### config.mk
export PLATFORM = asap7
export DESIGN_NAME = hazard_scoreboard
export DESIGN_NICKNAME = d
export VERILOG_FILES = /design/src/rtl/hazard_scoreboard.sv
export SDC_FILE = /design/constraint.sdc
export NUM_CORES = 1
export LEC_CHECK = 0
export ABC_CLOCK_PERIOD_IN_PS = 388
export BUFFER_PORTS_ARGS = -buffer_cell BUFx2_ASAP7_75t_R
export CORE_MARGIN = 2
export CORE_UTILIZATION = 30
export CORNER = TC
export DETAILED_ROUTE_END_ITERATION = 8
export HOLD_SLACK_MARGIN = 8.0
export PLACE_DENSITY = 0.62
export SYNTH_ARGS = -nofsm -noshare
export SYNTH_HDL_FRONTEND = slang
export SYNTH_SLANG_ARGS = --single-unit
### constraint.sdc
# times in ps, capacitances in fF
create_clock -name clk -period 388 [get_ports clk]
set_input_delay 77.6 -clock clk [delete_from_list [all_inputs] [get_ports clk]]
set_output_delay 77.6 -clock clk [all_outputs]
set_load 0.5 [all_outputs]
### src/rtl/hazard_scoreboard.sv
// Stall/forward unit for the MIPS pipeline. It keeps a per-stage scoreboard
// of pending GRF writes and a countdown for the multi-cycle HI/LO unit, and
// decides whether the D-stage instruction must stall or can take forwarded data.
module hazard_scoreboard #(
  parameter int DEPTH       = 3,
  parameter int REG_AW      = 5,
  parameter int TNEW_W      = 2,
  parameter int MULT_CYCLES = 5,
  parameter int DIV_CYCLES  = 10,
  parameter int CNT_W       = 4,
  parameter int SEL_W       = 2
) (
  input  logic              clk,
  input  logic              reset,
  input  logic              flush,
  input  logic [REG_AW-1:0] D_rs,
  input  logic [REG_AW-1:0] D_rt,
  input  logic [TNEW_W-1:0] D_rs_Tuse,
  input  logic [TNEW_W-1:0] D_rt_Tuse,
  input  logic [REG_AW-1:0] D_dst,
  input  logic              D_RegWrite,
  input  logic [TNEW_W-1:0] D_Tnew,
  input  logic              D_mdu_use,
  input  logic              D_mdu_start,
  input  logic              D_mdu_div,
  output logic              stall,
  output logic [SEL_W-1:0]  fwd_rs_sel,
  output logic [SEL_W-1:0]  fwd_rt_sel,
  output logic              mdu_busy
);

  // Scoreboard entries, index 1 is E, index DEPTH is the oldest tracked stage.
  logic [DEPTH:1]             ent_valid;
  logic [DEPTH:1][REG_AW-1:0] ent_dst;
  logic [DEPTH:1][TNEW_W-1:0] ent_tnew;
  logic [CNT_W-1:0]           cnt;

  logic              rs_hit;
  logic              rt_hit;
  logic [SEL_W-1:0]  rs_k;
  logic [SEL_W-1:0]  rt_k;
  logic [TNEW_W-1:0] rs_tnew;
  logic [TNEW_W-1:0] rt_tnew;
  logic              rs_stall;
  logic              rt_stall;
  logic              mdu_stall;

  // Find the youngest matching entry per operand; scanning oldest-first lets
  // younger matches overwrite older ones. Register $0 never matches.
  always_comb begin
    rs_hit  = 1'b0;
    rt_hit  = 1'b0;
    rs_k    = '0;
    rt_k    = '0;
    rs_tnew = '0;
    rt_tnew = '0;
    for (int k = DEPTH; k >= 1; k--) begin
      if ((D_rs != '0) && ent_valid[k] && (ent_dst[k] == D_rs)) begin
        rs_hit  = 1'b1;
        rs_k    = SEL_W'(k);
        rs_tnew = ent_tnew[k];
      end
      if ((D_rt != '0) && ent_valid[k] && (ent_dst[k] == D_rt)) begin
        rt_hit  = 1'b1;
        rt_k    = SEL_W'(k);
        rt_tnew = ent_tnew[k];
      end
    end
  end

  // Stall and forward decisions, purely combinational from state and D inputs.
  always_comb begin
    rs_stall   = rs_hit && (rs_tnew > D_rs_Tuse);
    rt_stall   = rt_hit && (rt_tnew > D_rt_Tuse);
    mdu_stall  = D_mdu_use && (cnt != '0);
    stall      = (rs_stall || rt_stall || mdu_stall) && !flush;
    fwd_rs_sel = (rs_hit && (rs_tnew == '0)) ? rs_k : '0;
    fwd_rt_sel = (rt_hit && (rt_tnew == '0)) ? rt_k : '0;
    mdu_busy   = (cnt != '0);
  end

  // Advance the scoreboard: flush clears it, a stall injects a bubble into E,
  // otherwise the D instruction enters E. Older entries age by one stage.
  always_ff @(posedge clk or negedge reset) begin
    if (!reset) begin
      ent_valid <= '0;
      ent_dst   <= '0;
      ent_tnew  <= '0;
    end else if (flush) begin
      ent_valid <= '0;
    end else begin
      if (stall) begin
        ent_valid[1] <= 1'b0;
        ent_dst[1]   <= '0;
        ent_tnew[1]  <= '0;
      end else begin
        ent_valid[1] <= D_RegWrite;
        ent_dst[1]   <= D_dst;
        ent_tnew[1]  <= D_Tnew;
      end
      for (int k = 2; k <= DEPTH; k++) begin
        ent_valid[k] <= ent_valid[k-1];
        ent_dst[k]   <= ent_dst[k-1];
        ent_tnew[k]  <= (ent_tnew[k-1] == '0) ? '0 : ent_tnew[k-1] - TNEW_W'(1);
      end
    end
  end

  // HI/LO busy countdown; an in-flight mult/div keeps counting through a flush.
  always_ff @(posedge clk or negedge reset) begin
    if (!reset) begin
      cnt <= '0;
    end else if (D_mdu_start && !stall && !flush) begin
      cnt <= D_mdu_div ? CNT_W'(DIV_CYCLES) : CNT_W'(MULT_CYCLES);
    end else if (cnt != '0) begin
      cnt <= cnt - CNT_W'(1);
    end
  end

endmodule

Yosys cells after proc, flatten, opt, wreduce, memory -nomap -nowiden
Index checks and enable logic that the tools add are counted.
{ "totals": {"register_bits": 28, "input_bits": 28, "out_inout_bits": 6, "elab_cells": 80} }
{ "classes": {"addsub": 3, "n_lt_le_gt_ge": 2, "eq_ne": 6, "mux": 29, "n_reduce_logical": 32} }
{ "op_table": {"columns": ["cell", "n"], "rows": [
  ["2-bit 2-to-1 mux", 17],
  ["5-bit equality test", 6],
  ["1-bit logical AND", 20],
  ["4-bit 2-to-1 mux", 3],
  ["5-bit nonzero test", 2],
  ["2-bit zero test", 4],
  ["1-bit 2-to-1 mux", 7],
  ["5-bit 2-to-1 mux", 1],
  ["2-bit > comparator", 2],
  ["4-bit nonzero test", 1],
  ["2-bit by 1-bit subtractor with 2-bit output (second input constant)", 2],
  ["4-bit by 1-bit subtractor with 4-bit output (second input constant)", 1],
  ["3-bit 2-to-1 mux", 1],
  ["1-bit zero test", 2],
  ["1-bit logical OR", 2],
  ["2-bit nonzero test", 1]
]} }

Longest topological paths before layout
Gate-level depths: netlist of the first run.
{ "depth": {"depth_word": 15, "depth_mapped": 9, "ltp_nobuf": 8} }

Worst setup path after synthesis of the first run
OpenSTA, ideal clock, no wires.
{ "synth_path": {"path_type": "input port to output port", "startpoint": "input port D_rt[0]", "endpoint": "output port stall", "arrival_ps": 309.5, "required_time_ps": 310.4, "path_slack_ps": 0.9, "stages": 7, "path_buffers": 0, "path_cell_list": "OR5x1 OA211x2 AND2x4 AO211x2 AO32x1 OR3x1 OA21x2"} }
{ "synth_via": {"elab_chain_len": 11, "elab_cells_between_ends": 21} }
{ "synth_lines": {"columns": ["element", "line", "source"], "rows": [
  ["start: declaration", "17", "input logic [REG_AW-1:0] D_rt,"],
  ["5-bit nonzero test", "63", "if ((D_rt != '0) && ent_valid[k] && (ent_dst[k] == D_rt)) begin"],
  ["1-bit logical AND (2 in series)", "63", null],
  ["2-bit 2-to-1 mux (3 in series)", "63", null],
  ["2-bit > comparator", "74", "rt_stall = rt_hit && (rt_tnew > D_rt_Tuse);"],
  ["1-bit logical AND *", "74", null],
  ["1-bit logical OR * (2 in series)", "76", "stall = (rs_stall || rt_stall || mdu_stall) && !flush;"],
  ["1-bit logical AND *", "76", null],
  ["end: declaration", "26", "output logic stall,"]
]} }
Every way passes the cells marked *; elsewhere a longest branch is shown, timed or not.

Worst setup path in the final report of the first run
{ "layout_path": {"startpoint": "register ent_dst[2] in the netlist's numbering", "endpoint": "output port stall"} }
{ "layout_via": {"elab_chain_len": 8, "elab_cells_between_ends": 15} }
{ "layout_lines": {"columns": ["element", "line", "source"], "rows": [
  ["start: declaration", "34", "logic [DEPTH:1][REG_AW-1:0] ent_dst;"],
  ["start signal: indexed assignment", "103", "ent_dst[k] <= ent_dst[k-1];"],
  ["5-bit equality test, on equally long branches", "58, 63", null],
  ["1-bit logical AND, on equally long branches", "58, 63", null],
  ["2-bit 2-to-1 mux, on equally long branches", "58, 63", null],
  ["2-bit > comparator, on equally long branches", "73, 74", null],
  ["1-bit logical AND, on equally long branches", "73, 74", null],
  ["1-bit logical OR * (2 in series)", "76", null],
  ["1-bit logical AND *", "76", null]
]} }
Marks and branches as above.

==> run_results.csv, run 1 <==
group,metric,value,unit
route,remaining_drc_errors,0,
layout,final_area,38.67,µm²
logic_synthesis,synthFlopType,"DFFASRHQNx1",
timing,fmax,2253,MHz
worst_setup_path,cp-start-kind,"flop",
timing,fin_crit,443.8,ps
timing,fin_skew,5.082,ps
worst_setup_path,worstPathRequired,310,ps
hold_path,hold_depth,2,
route,routedWlPerCell,1.737,µm
layout,fin_nets,328,
logic_synthesis,yosys-top-cells-count,"XOR2x2, DFFASRHQNx1, INVx1",
outcome,outcome,"complete, but fails checks",
timing,hold_viol_final,0,
timing,final_max_slew_viol_count,0,
logic_synthesis,synth_cell_types,29,
logic_synthesis,syn-cell-area,29.09,µm²
worst_setup_path,timing.rr.end,"ent_dst[4]$_DFFE_PN0N_",
timing,worst_pin_slew,124.9,ps
timing,relSlewSlack,60.98,%
hold_path,min_to,"ent_valid[1]$_DFF_PN0_",
route,antenna_left,0,
logic_synthesis,synth.top_cells.by_area,"DFFASRHQNx1, XOR2x2, AOI21x1",
floorplan,start_util,31.49,%
logic_synthesis,syn_area_per_cell,0.1433,µm²
power_and_ir_drop,p_leak,29.21,nW
power_and_ir_drop,power,270.5,µW
cts,cts_buffer_depth,2,
outcome,violations,"negative setup slack",
timing,rsz0062_at_grt,"yes",
run,maxCapViolCount,0,
worst_setup_path,reg2reg_slack,13,ps
timing,setup_viol,5,
logic_synthesis,synth_top_cell_by_area,"DFFASRHQNx1",
layout,drive_above_1_share,46.15,%
layout,area_growth,32.93,%
worst_setup_path,worstSetupPathType,"reg2out",
worst_setup_path,cp_max_fo,4,
logic_synthesis,syn_inst,203,
floorplan,die_y,13.85,µm
logic_synthesis,yosysMostFrequentCell,"XOR2x2",
global_routing,grt_pass1_vias,2028,
floorplan,dieArea,191.7,µm²
power_and_ir_drop,peakVddDrop,2332,µV
logic_synthesis,synthArstFlopShare,100.0,%
worst_setup_path,critPathArrivalTime,366,ps
cts,insertion_delay,53,ps
logic_synthesis,synth.top_cell.area_share,36.49,%
cts,clk_pin_slew,47,ps
route,drt-total-wl,641,µm
worst_setup_path,rr_worst_depth,10,
floorplan,die_w,13.85,µm
place,numPortBuffers,33,
timing,hold_ws,29.76,ps
place,hpwl,526.4,µm
hold_path,hold_path.class,"in2reg",
timing,worst_slack,-55.80,ps
route,routed_via_density,6.152,
layout,num_antenna_cells,0,
global_routing,grt_start_max_net_pins,30,
cts,root_buffer,"BUFx2",
floorplan,rows,35,
worst_setup_path,r2r_start,"ent_dst[2]$_DFFE_PN0N_",
cts,htreeDepth,1,
global_routing,grt_pass1_wl,1007,µm
place,gp_congestion,0.5663,
global_routing,grt.total_usage,4.002,%
route,vias,2270,
place,dpl_cell_area,37.46,µm²
timing,min_period_over_period,114.4,%
logic_synthesis,synth.ff_latch_count,28,
layout,final_util,41.86,%
floorplan,coreArea,92.36,µm²
worst_setup_path,cp_slowest_cell,"DFFASRHQNx1",
worst_setup_path,cpPeakStageDelay,84,ps
logic_synthesis,yosysSeqAreaShare,36.49,%
logic_synthesis,ys_warn_count,1,
worst_setup_path,end_kind,"output port",
floorplan,ioPinCount,34,
global_routing,grt-ovfl-total,0,
route,drtIter0Drc,56,
route,first_pass_iters,4,
worst_setup_path,crit_path_cell_trace,"XOR2x2 -> AND4x1 -> AND4x2 -> AO221x1 -> AND2x2 -> MAJx2 -> OA21x2 -> BUFx3",
cts,cts_tree,"done",
hold_path,min-delay-start,"D_RegWrite",
cts,clock_sinks,28,
cts,cts_made_buffers,3,
power_and_ir_drop,power_density,6995,mW/mm²
[registers in the layout (all words and copies together) (netlist names)]
signal	count
ent_dst	15
ent_tnew	6
cnt	4
ent_valid	3
[cell usage in the layout, fill, tap and decap left out, types with 3 or more instances in the layout]
cell and instances:
AO21x1 8, NOR2x1 4, AO32x1 9, AND2x2 10
AND4x2 3, NAND2x1 13, BUFx3 40, AND4x1 9
BUFx2 32, OAI21x1 5, DFFASRHQNx1 28, MAJx2 3
OR3x1 4, AOI21x1 12, INVx1 20, AND3x1 12
TIEHIx1 28, XOR2x2 29, OA21x2 9
[layout make-up]
type                       instances  area (µm²)
clock buffer                       4      0.3937
fill                             462       53.70
inverter                          21      0.9331
multi-input combinational        148       17.70
sequential                        28       10.61
tap                               70       2.041
tie                               28       1.225
timing repair buffer              70       5.759
[metrics by stage]
stage | setup WS, ps | setup TNS, ps | instances
floorplan | 0.9038 | 0 | 230
global placement | -38.41 | -249.9 | 363
detailed placement | -42.27 | -316.9 | 363
CTS | -58.29 | -258.6 | 370
global route | -70.44 | -309.3 | 369
finish | -55.80 | -243.9 | 369
[what timing repair did]
item	in CTS	in global routing
pin swaps	17	12
gates resized for setup	10	2
endpoints found under the setup margin	5	7
setup buffers	4	0
cloned	0	0
hold buffers	0	0
[report_power, final]
part / leakage [nW] / switching (mW) / total, mW / internal (mW)
clock: 0.443 / 0.0250 / 0.0417 / 0.0167
sequential: 4.66 / 0.0208 / 0.110 / 0.0889
combinational: 24.1 / 0.0485 / 0.119 / 0.0706
[how the worst max path moves through the flow]
stage                 end  slack, ps                   start
CTS                 stall        -58  ent_dst[9]$_DFFE_PN0N_
floorplan           stall        0.9                 D_rt[0]
global route        stall        -70  ent_dst[3]$_DFFE_PN0N_
global placement    stall        -38                 D_rt[1]
detailed placement  stall        -42                 D_rt[1]
finish              stall        -56  ent_dst[2]$_DFFE_PN0N_
[critical path: cells and delay by family (launching register included)]
family                   cells  cell delay [ps]
AND/OR/NAND/NOR              3               95
flip-flops                   1               84
buffers and inverters        1               16
adder cells (fa/ha/maj)      1               26
AO/OA/AOI/OAI                2               50
XOR/XNOR                     1               42
[per-layer routing]
metal  vias to the layer above  global-route usage (%)  routed length [µm]
M7                           -                       0                   0
M6                           0                       0                   0
M5                           0                  0.9395                  13
M4                          10                   1.530                  68
M3                         135                   6.686                 265
M2                        1241                   10.48                 293
M1                         884                       -                   -
[logic make-up (layout without fill, tap and decap cells)]
kind of cell / after synthesis / count (layout) / share of synthesized area (%)
compound gates: 49 / 49 / 19.60
flops: 28 / 28 / 36.49
fa+ha+maj: 3 / 3 / 1.353
simple gates: 67 / 67 / 21.95
other cells: 1 / 28 / 0.1504
xor+xnor: 29 / 29 / 15.99
buf+inv: 26 / 95 / 4.461
Power figures use the tool's default switching activity.
==> run 2, diff against run 1 <==
--- a/config.mk
+++ b/config.mk
@@ -5,6 +5,7 @@
 export SDC_FILE = /design/constraint.sdc
 export NUM_CORES = 1
 export LEC_CHECK = 0
+export ABC_AREA = 1
 export ABC_CLOCK_PERIOD_IN_PS = 388
 export BUFFER_PORTS_ARGS = -buffer_cell BUFx2_ASAP7_75t_R
 export CORE_MARGIN = 2
@@ -12,7 +13,7 @@
 export CORNER = TC
 export DETAILED_ROUTE_END_ITERATION = 8
 export HOLD_SLACK_MARGIN = 8.0
-export PLACE_DENSITY = 0.62
+export PLACE_DENSITY = 0.61
 export SYNTH_ARGS = -nofsm -noshare
 export SYNTH_HDL_FRONTEND = slang
 export SYNTH_SLANG_ARGS = --single-unit
==> run_results.csv, run 2 <==
group,metric,value,unit
outcome,outcome,"complete, but fails checks",
outcome,violations,"negative setup slack",
cts,clock_sinks,28,
route,routed_via_density,5.509,
worst_setup_path,critPathArrivalTime,363,ps
cts,root_buffer,"BUFx4",
layout,seqCellArea,10.61,µm²
timing,fmax,2269,MHz
layout,regMostFlops,"ent_dst",
place,hpwl,654.5,µm
power_and_ir_drop,power_density,6981,mW/mm²
worst_setup_path,r2r_start,"ent_dst[9]$_DFFE_PN0N_",
global_routing,grt.total_usage,4.114,%
timing,setup_viol,5,
timing,min_period_over_period,113.6,%
timing,rsz0062_at_grt,"yes",
cts,cts_buffer_depth,2,
floorplan,die_w,15.36,µm
logic_synthesis,synth_cell_types,28,
layout,fin_nets,408,
logic_synthesis,synth.top_cells.by_area,"DFFASRHQNx1, NOR2x1, AOI21x1",
logic_synthesis,synthArstFlopShare,100.0,%
timing,hold_viol_final,0,
hold_path,min-delay-start,"D_RegWrite",
route,dr_wl_m4,47,µm
route,routedWlPerCell,1.641,µm
global_routing,grt_start_max_net_pins,29,
timing,final_max_slew_viol_count,0,
floorplan,coreArea,124.9,µm²
cts,insertion_delay,55,ps
cts,cts_made_buffers,3,
route,antenna_left,0,
floorplan,ioPinCount,34,
worst_setup_path,worstSetupPathType,"reg2out",
route,highest_layer,"M5",
global_routing,grt-ovfl-total,0,
layout,n_fill_cell,677,
worst_setup_path,crit_path_cell_trace,"BUFx3 -> OAI21x1 -> AOI21x1 -> NAND2x1 -> NOR2x1 -> INVx2 -> NAND2x1 -> AOI21x1 -> NOR2x1 -> OAI21x1 -> NOR2x2 -> NOR2x2 -> BUFx3",
worst_setup_path,cpPeakStageDelay,73,ps
layout,multi_input_area,25.11,µm²
floorplan,rows,41,
route,remaining_drc_errors,0,
logic_synthesis,synthFlopType,"DFFASRHQNx1",
place,gp_congestion,0.5393,
route,drtIter0Drc,25,
floorplan,dieArea,235.8,µm²
layout,reg_top3,"ent_dst (15), ent_tnew (6), cnt (4)",
run,maxCapViolCount,0,
cts,htreeDepth,1,
route,wl_m3,363,µm
logic_synthesis,syn_inst,291,
place,dpl_cell_area,45.91,µm²
layout,mostFrequentLayoutCells,"BUFx3, NOR2x1, NAND2x1",
route,drt-m2-wl,313,µm
logic_synthesis,syn_area_per_cell,0.1330,µm²
logic_synthesis,synth.top_cell.area_share,27.43,%
route,first_pass_iters,2,
logic_synthesis,yosys-top-cells-count,"NOR2x1, NAND2x1, DFFASRHQNx1, INVx1, AOI21x1",
power_and_ir_drop,peakVddDrop,2108,µV
cts,cts_tree,"done",
timing,worst_pin_slew,134.8,ps
worst_setup_path,end_kind,"output port",
timing,worst_slack,-52.66,ps
layout,drive_above_1_share,40.21,%
worst_setup_path,cp_max_fo,3,
layout,final_util,37.61,%
layout,final_area,46.99,µm²
place,numPortBuffers,33,
logic_synthesis,syn-cell-area,38.70,µm²
power_and_ir_drop,p_leak,34.98,nW
power_and_ir_drop,power,328.1,µW
global_routing,grt_pass1_wl,1243,µm
layout,largest_register_ffs,15,
floorplan,start_util,30.97,%
logic_synthesis,synth_top_cell_by_area,"DFFASRHQNx1",
timing,fin_crit,440.7,ps
layout,layout_commonest_cell,"BUFx3",
hold_path,hold_path.class,"in2reg",
route,drt-total-wl,755,µm
logic_synthesis,synth.ff_latch_count,28,
logic_synthesis,yosysSeqAreaShare,27.43,%
timing,fin_skew,3.144,ps
worst_setup_path,cp-start-kind,"flop",
logic_synthesis,yosysMostFrequentCell,"NOR2x1",
timing,relSlewSlack,57.89,%
worst_setup_path,critical_path.startpoint,"ent_dst[9]$_DFFE_PN0N_",
cts,clk_pin_slew,29,ps
worst_setup_path,worstPathRequired,310,ps
layout,num_antenna_cells,0,
logic_synthesis,ys_warn_count,1,
floorplan,die_y,15.36,µm
layout,area_growth,21.44,%
worst_setup_path,cp_slowest_cell,"DFFASRHQNx1",
global_routing,grt_pass1_vias,2534,
route,vias,2534,
[run 2: path summary, 6_finish.rpt]
| path | to | slack, ps | depth (start not counted) |
|---|---|---|---|
| worst max-delay path | stall | -53 | 13 |
| worst min-delay path | ent_valid[1]$_DFF_PN0_ | 34 | 2 |
| worst max register to register | cnt[3]$_DFFE_PN0P_ | 25 | 15 |
| worst min register to register | ent_valid[2]$_DFF_PN0_ | 60 | 1 |
| max in group asynchronous | ent_dst[10]$_DFFE_PN0N_ | 320 | 1 |
| min in group asynchronous | ent_dst[14]$_DFFE_PN0N_ | 36 | 1 |
[run 2: logic make-up (layout without fill, tap and decap cells)]
family | after synthesis | count (layout) | share of synthesized area [%]
flip-flops | 28 | 28 | 27.43
buffers and inverters | 45 | 105 | 7.724
AND/OR/NAND/NOR | 128 | 128 | 34.97
AO/OA/AOI/OAI | 60 | 60 | 17.63
XOR/XNOR | 29 | 29 | 12.13
other | 1 | 28 | 0.1130
[run 2: area by class of cell]
class                           count  share of cell area [%]
Clock buffer                        3                  0.6516
Sequential cell                    28                   22.59
Tap cell                           82                   5.088
Inverter                           32                   3.103
Timing Repair Buffer               70                   12.53
Tie cell                           28                   2.606
Multi-Input combinational cell    217                   53.43
[run 2: per-layer routing]
| layer | global-route usage, % | up-vias |
|---|---|---|
| M4 | 1.473 | 23 |
| M7 | 0 | - |
| M5 | 1.050 | 0 |
| M1 | - | 1049 |
| M3 | 8.285 | 67 |
| M6 | 0 | 0 |
| M2 | 9.158 | 1395 |
[run 2: critical path, delay by kind of cell (launching register included)]
family	cells	cell delay, ps
AND/OR/NAND/NOR	6	96
AO/OA/AOI/OAI	4	73
flip-flops	1	73
buffers and inverters	3	65
[run 2: what timing repair did]
action | CTS | global route
hold buffers | 0 | 0
endpoints found under the setup margin | 5 | 6
pin swaps | 4 | 6
setup buffers | 4 | 2
resized for setup | 5 | 0
[run 2: where the power goes]
group / total [mW] / switching (mW) / leakage, nW / internal (mW)
clock network: 0.0394 / 0.0251 / 0.358 / 0.0143
registers: 0.112 / 0.0196 / 4.71 / 0.0926
logic: 0.176 / 0.0894 / 29.9 / 0.0870
total: 0.328 / 0.134 / 35.0 / 0.194
[run 2: stage by stage]
stage / setup WS [ps] / cells / setup TNS (ps) / hold WS, ps
floorplan: -1.699 / 318 / -1.699 / 53.69
global placement: -20.99 / 451 / -63.79 / 61.94
detailed placement: -22.89 / 451 / -87.77 / 62.59
CTS: -60.99 / 458 / -240.5 / 33.46
global route: -69.19 / 460 / -281.7 / 31.97
finish: -52.66 / 460 / -205.2 / 33.63
==> run 3, diff against run 2 <==
--- a/config.mk
+++ b/config.mk
@@ -12,8 +12,9 @@
 export CORE_UTILIZATION = 30
 export CORNER = TC
 export DETAILED_ROUTE_END_ITERATION = 8
+export GPL_ROUTABILITY_DRIVEN = 0
 export HOLD_SLACK_MARGIN = 8.0
-export PLACE_DENSITY = 0.61
+export PLACE_DENSITY = 0.54
 export SYNTH_ARGS = -nofsm -noshare
 export SYNTH_HDL_FRONTEND = slang
 export SYNTH_SLANG_ARGS = --single-unit
==> run_results.csv, run 3 (same netlist as run 2, synthesis figures left out) <==
group,metric,value,unit
outcome,outcome,"complete, but fails checks",
outcome,violations,"negative setup slack",
power_and_ir_drop,peakVddDrop,2112,µV
cts,insertion_delay,57,ps
global_routing,grt.total_usage,4.152,%
cts,cts_buffer_depth,2,
timing,fin_skew,4.272,ps
timing,finalSetupTns,-227.8,ps
layout,reg_top3,"ent_dst (15), ent_tnew (6), cnt (4)",
layout,final_area,47.37,µm²
layout,fin_nets,413,
place,dp_cells,454,
layout,multi_input_area,25.17,µm²
route,routed_via_density,5.495,
floorplan,die_w,15.36,µm
cts,htreeDepth,1,
floorplan,dieArea,235.8,µm²
worst_setup_path,crit_family,"compound AO/OA/AOI/OAI gates",
worst_setup_path,worstSetupPathType,"reg2out",
timing,fin_crit,447.3,ps
power_and_ir_drop,power_density,6953,mW/mm²
place,hpwl,652.9,µm
global_routing,grt_pass1_vias,2597,
place,dpl_cell_area,46.17,µm²
route,drt-total-wl,754,µm
route,first_pass_iters,2,
cts,clk_pin_slew,31,ps
global_routing,grt-ovfl-total,0,
layout,final_cells,465,
timing,fmax,2236,MHz
worst_setup_path,critPathArrivalTime,370,ps
cts,cts_tree,"done",
floorplan,coreArea,124.9,µm²
worst_setup_path,worstPathRequired,310,ps
power_and_ir_drop,p_leak,35.42,nW
route,routedWlPerCell,1.622,µm
timing,min_period_over_period,115.3,%
timing,worst_pin_slew,135.0,ps
cts,root_buffer,"BUFx4",
global_routing,grt_pass1_wl,1260,µm
route,wl_m3,361,µm
layout,drive_above_1_share,41.25,%
worst_setup_path,critPathBufInv,3,
floorplan,ioPinCount,34,
timing,final_max_slew_viol_count,0,
layout,largest_register_ffs,15,
place,place_ws,-26.51,ps
route,drt-m2-wl,303,µm
layout,seqCellArea,10.61,µm²
route,drtIter0Drc,48,
worst_setup_path,crit_path_cell_trace,"BUFx3 -> XNOR2x2 -> NOR2x1 -> NAND2x1 -> NOR2x1 -> AOI21x1 -> AOI21x1 -> BUFx3 -> AOI211x1 -> OA211x2 -> BUFx3",
layout,n_fill_cell,668,
layout,layout_commonest_cell,"BUFx3",
worst_setup_path,cp_max_fo,4,
worst_setup_path,cpPeakStageDelay,83,ps
route,remaining_drc_errors,0,
worst_setup_path,cp_common_cell,"BUFx3",
timing,setup_viol,5,
worst_setup_path,cp_slowest_cell,"DFFASRHQNx1",
layout,num_antenna_cells,0,
cts,clock_sinks,28,
layout,mostFrequentLayoutCells,"BUFx3, NOR2x1, NAND2x1",
run,maxCapViolCount,0,
route,dr_wl_m4,46,µm
layout,area_growth,22.42,%
timing,worst_slack,-59.28,ps
hold_path,hold_path.class,"in2reg",
worst_setup_path,end_kind,"output port",
timing,relSlewSlack,57.80,%
worst_setup_path,cp-start-kind,"flop",
global_routing,grt_start_max_net_pins,29,
floorplan,start_util,30.97,%
route,vias,2555,
timing,rsz0062_at_grt,"yes",
timing,hold_ws,33.38,ps
cts,cts_made_buffers,3,
place,numPortBuffers,33,
floorplan,rows,41,
floorplan,die_y,15.36,µm
timing,hold_viol_final,0,
layout,regMostFlops,"ent_dst",
route,antenna_left,0,
==> run 3: changes by cell type in the layout (fill, tap and decap cells not counted) <==
| cell | previous run | this run |
|---|---|---|
| BUFx3 | 39 | 46 |
| BUFx6f | 3 | 1 |
| NOR2x1 | 37 | 36 |
| NOR2x2 | 16 | 17 |
==> run 3: cell type report <==
| class | count | share of cell area [%] |
|---|---|---|
| Clock buffer | 3 | 0.6464 |
| Inverter | 32 | 3.078 |
| Tap cell | 82 | 5.048 |
| Multi-Input combinational cell | 217 | 53.12 |
| Sequential cell | 28 | 22.41 |
| Tie cell | 28 | 2.585 |
| Timing Repair Buffer | 75 | 13.11 |
==> run 3: worst paths after layout <==
path / from / to / slack, ps / cells after the start
worst max-delay path: ent_dst[1]$_DFFE_PN0N_ / fwd_rt_sel[1] / -59 / 11
worst min-delay path: D_RegWrite / ent_valid[1]$_DFF_PN0_ / 33 / 2
worst max register to register: ent_dst[1]$_DFFE_PN0N_ / cnt[3]$_DFFE_PN0P_ / 20 / 14
worst min register to register: ent_valid[1]$_DFF_PN0_ / ent_valid[2]$_DFF_PN0_ / 61 / 1
max in group asynchronous: reset / ent_tnew[5]$_DFFE_PN0N_ / 319 / 1
min in group asynchronous: reset / ent_dst[14]$_DFFE_PN0N_ / 36 / 1
==> run 3: routing by layer <==
layer | share of wire [%] | global-route usage [%]
M5 | 5.7 | 1.558
M7 | 0 | 0
M4 | 6.1 | 1.067
M6 | 0 | 0
M2 | 40 | 9.219
M3 | 48 | 8.337
==> run 3: power breakdown <==
group / leakage (nW) / internal (mW) / switching (mW) / total [mW]
sequential: 4.71 / 0.0926 / 0.0213 / 0.114
combinational: 30.3 / 0.0878 / 0.0874 / 0.175
clock: 0.358 / 0.0143 / 0.0260 / 0.0403
total: 35.4 / 0.195 / 0.135 / 0.329
==> run 3: what timing repair did <==
| item | in CTS | in global routing |
|---|---|---|
| setup buffers | 8 | 0 |
| pin swaps | 12 | 6 |
| setup endpoints to repair | 5 | 5 |
| cloned | 0 | 0 |
| gates resized for setup | 3 | 3 |
| hold buffers | 0 | 0 |
==> run 3: worst reg2reg max path, stage by stage (launching register included) <==
cell	delay [ps]
DFFASRHQNx1	83
BUFx3	29
XNOR2x2	34
NOR2x1	11
NAND2x1	11
NOR2x1	17
AOI21x1	14
AOI21x1	23
NOR2x1	19
OAI21x1	21
NOR2x2	18
BUFx3	30
NAND3x2	20
INVx1	13
NOR2x1	11
==> run 3: stage by stage <==
stage / util (%) / total power [mW]
after floorplan: - / 0.2551
final: 37.92 / 0.3293
after global placement: 36.96 / 0.2858
after CTS: 37.85 / 0.3326
after detailed placement: 36.96 / 0.2865
after global routing: 37.92 / 0.3446
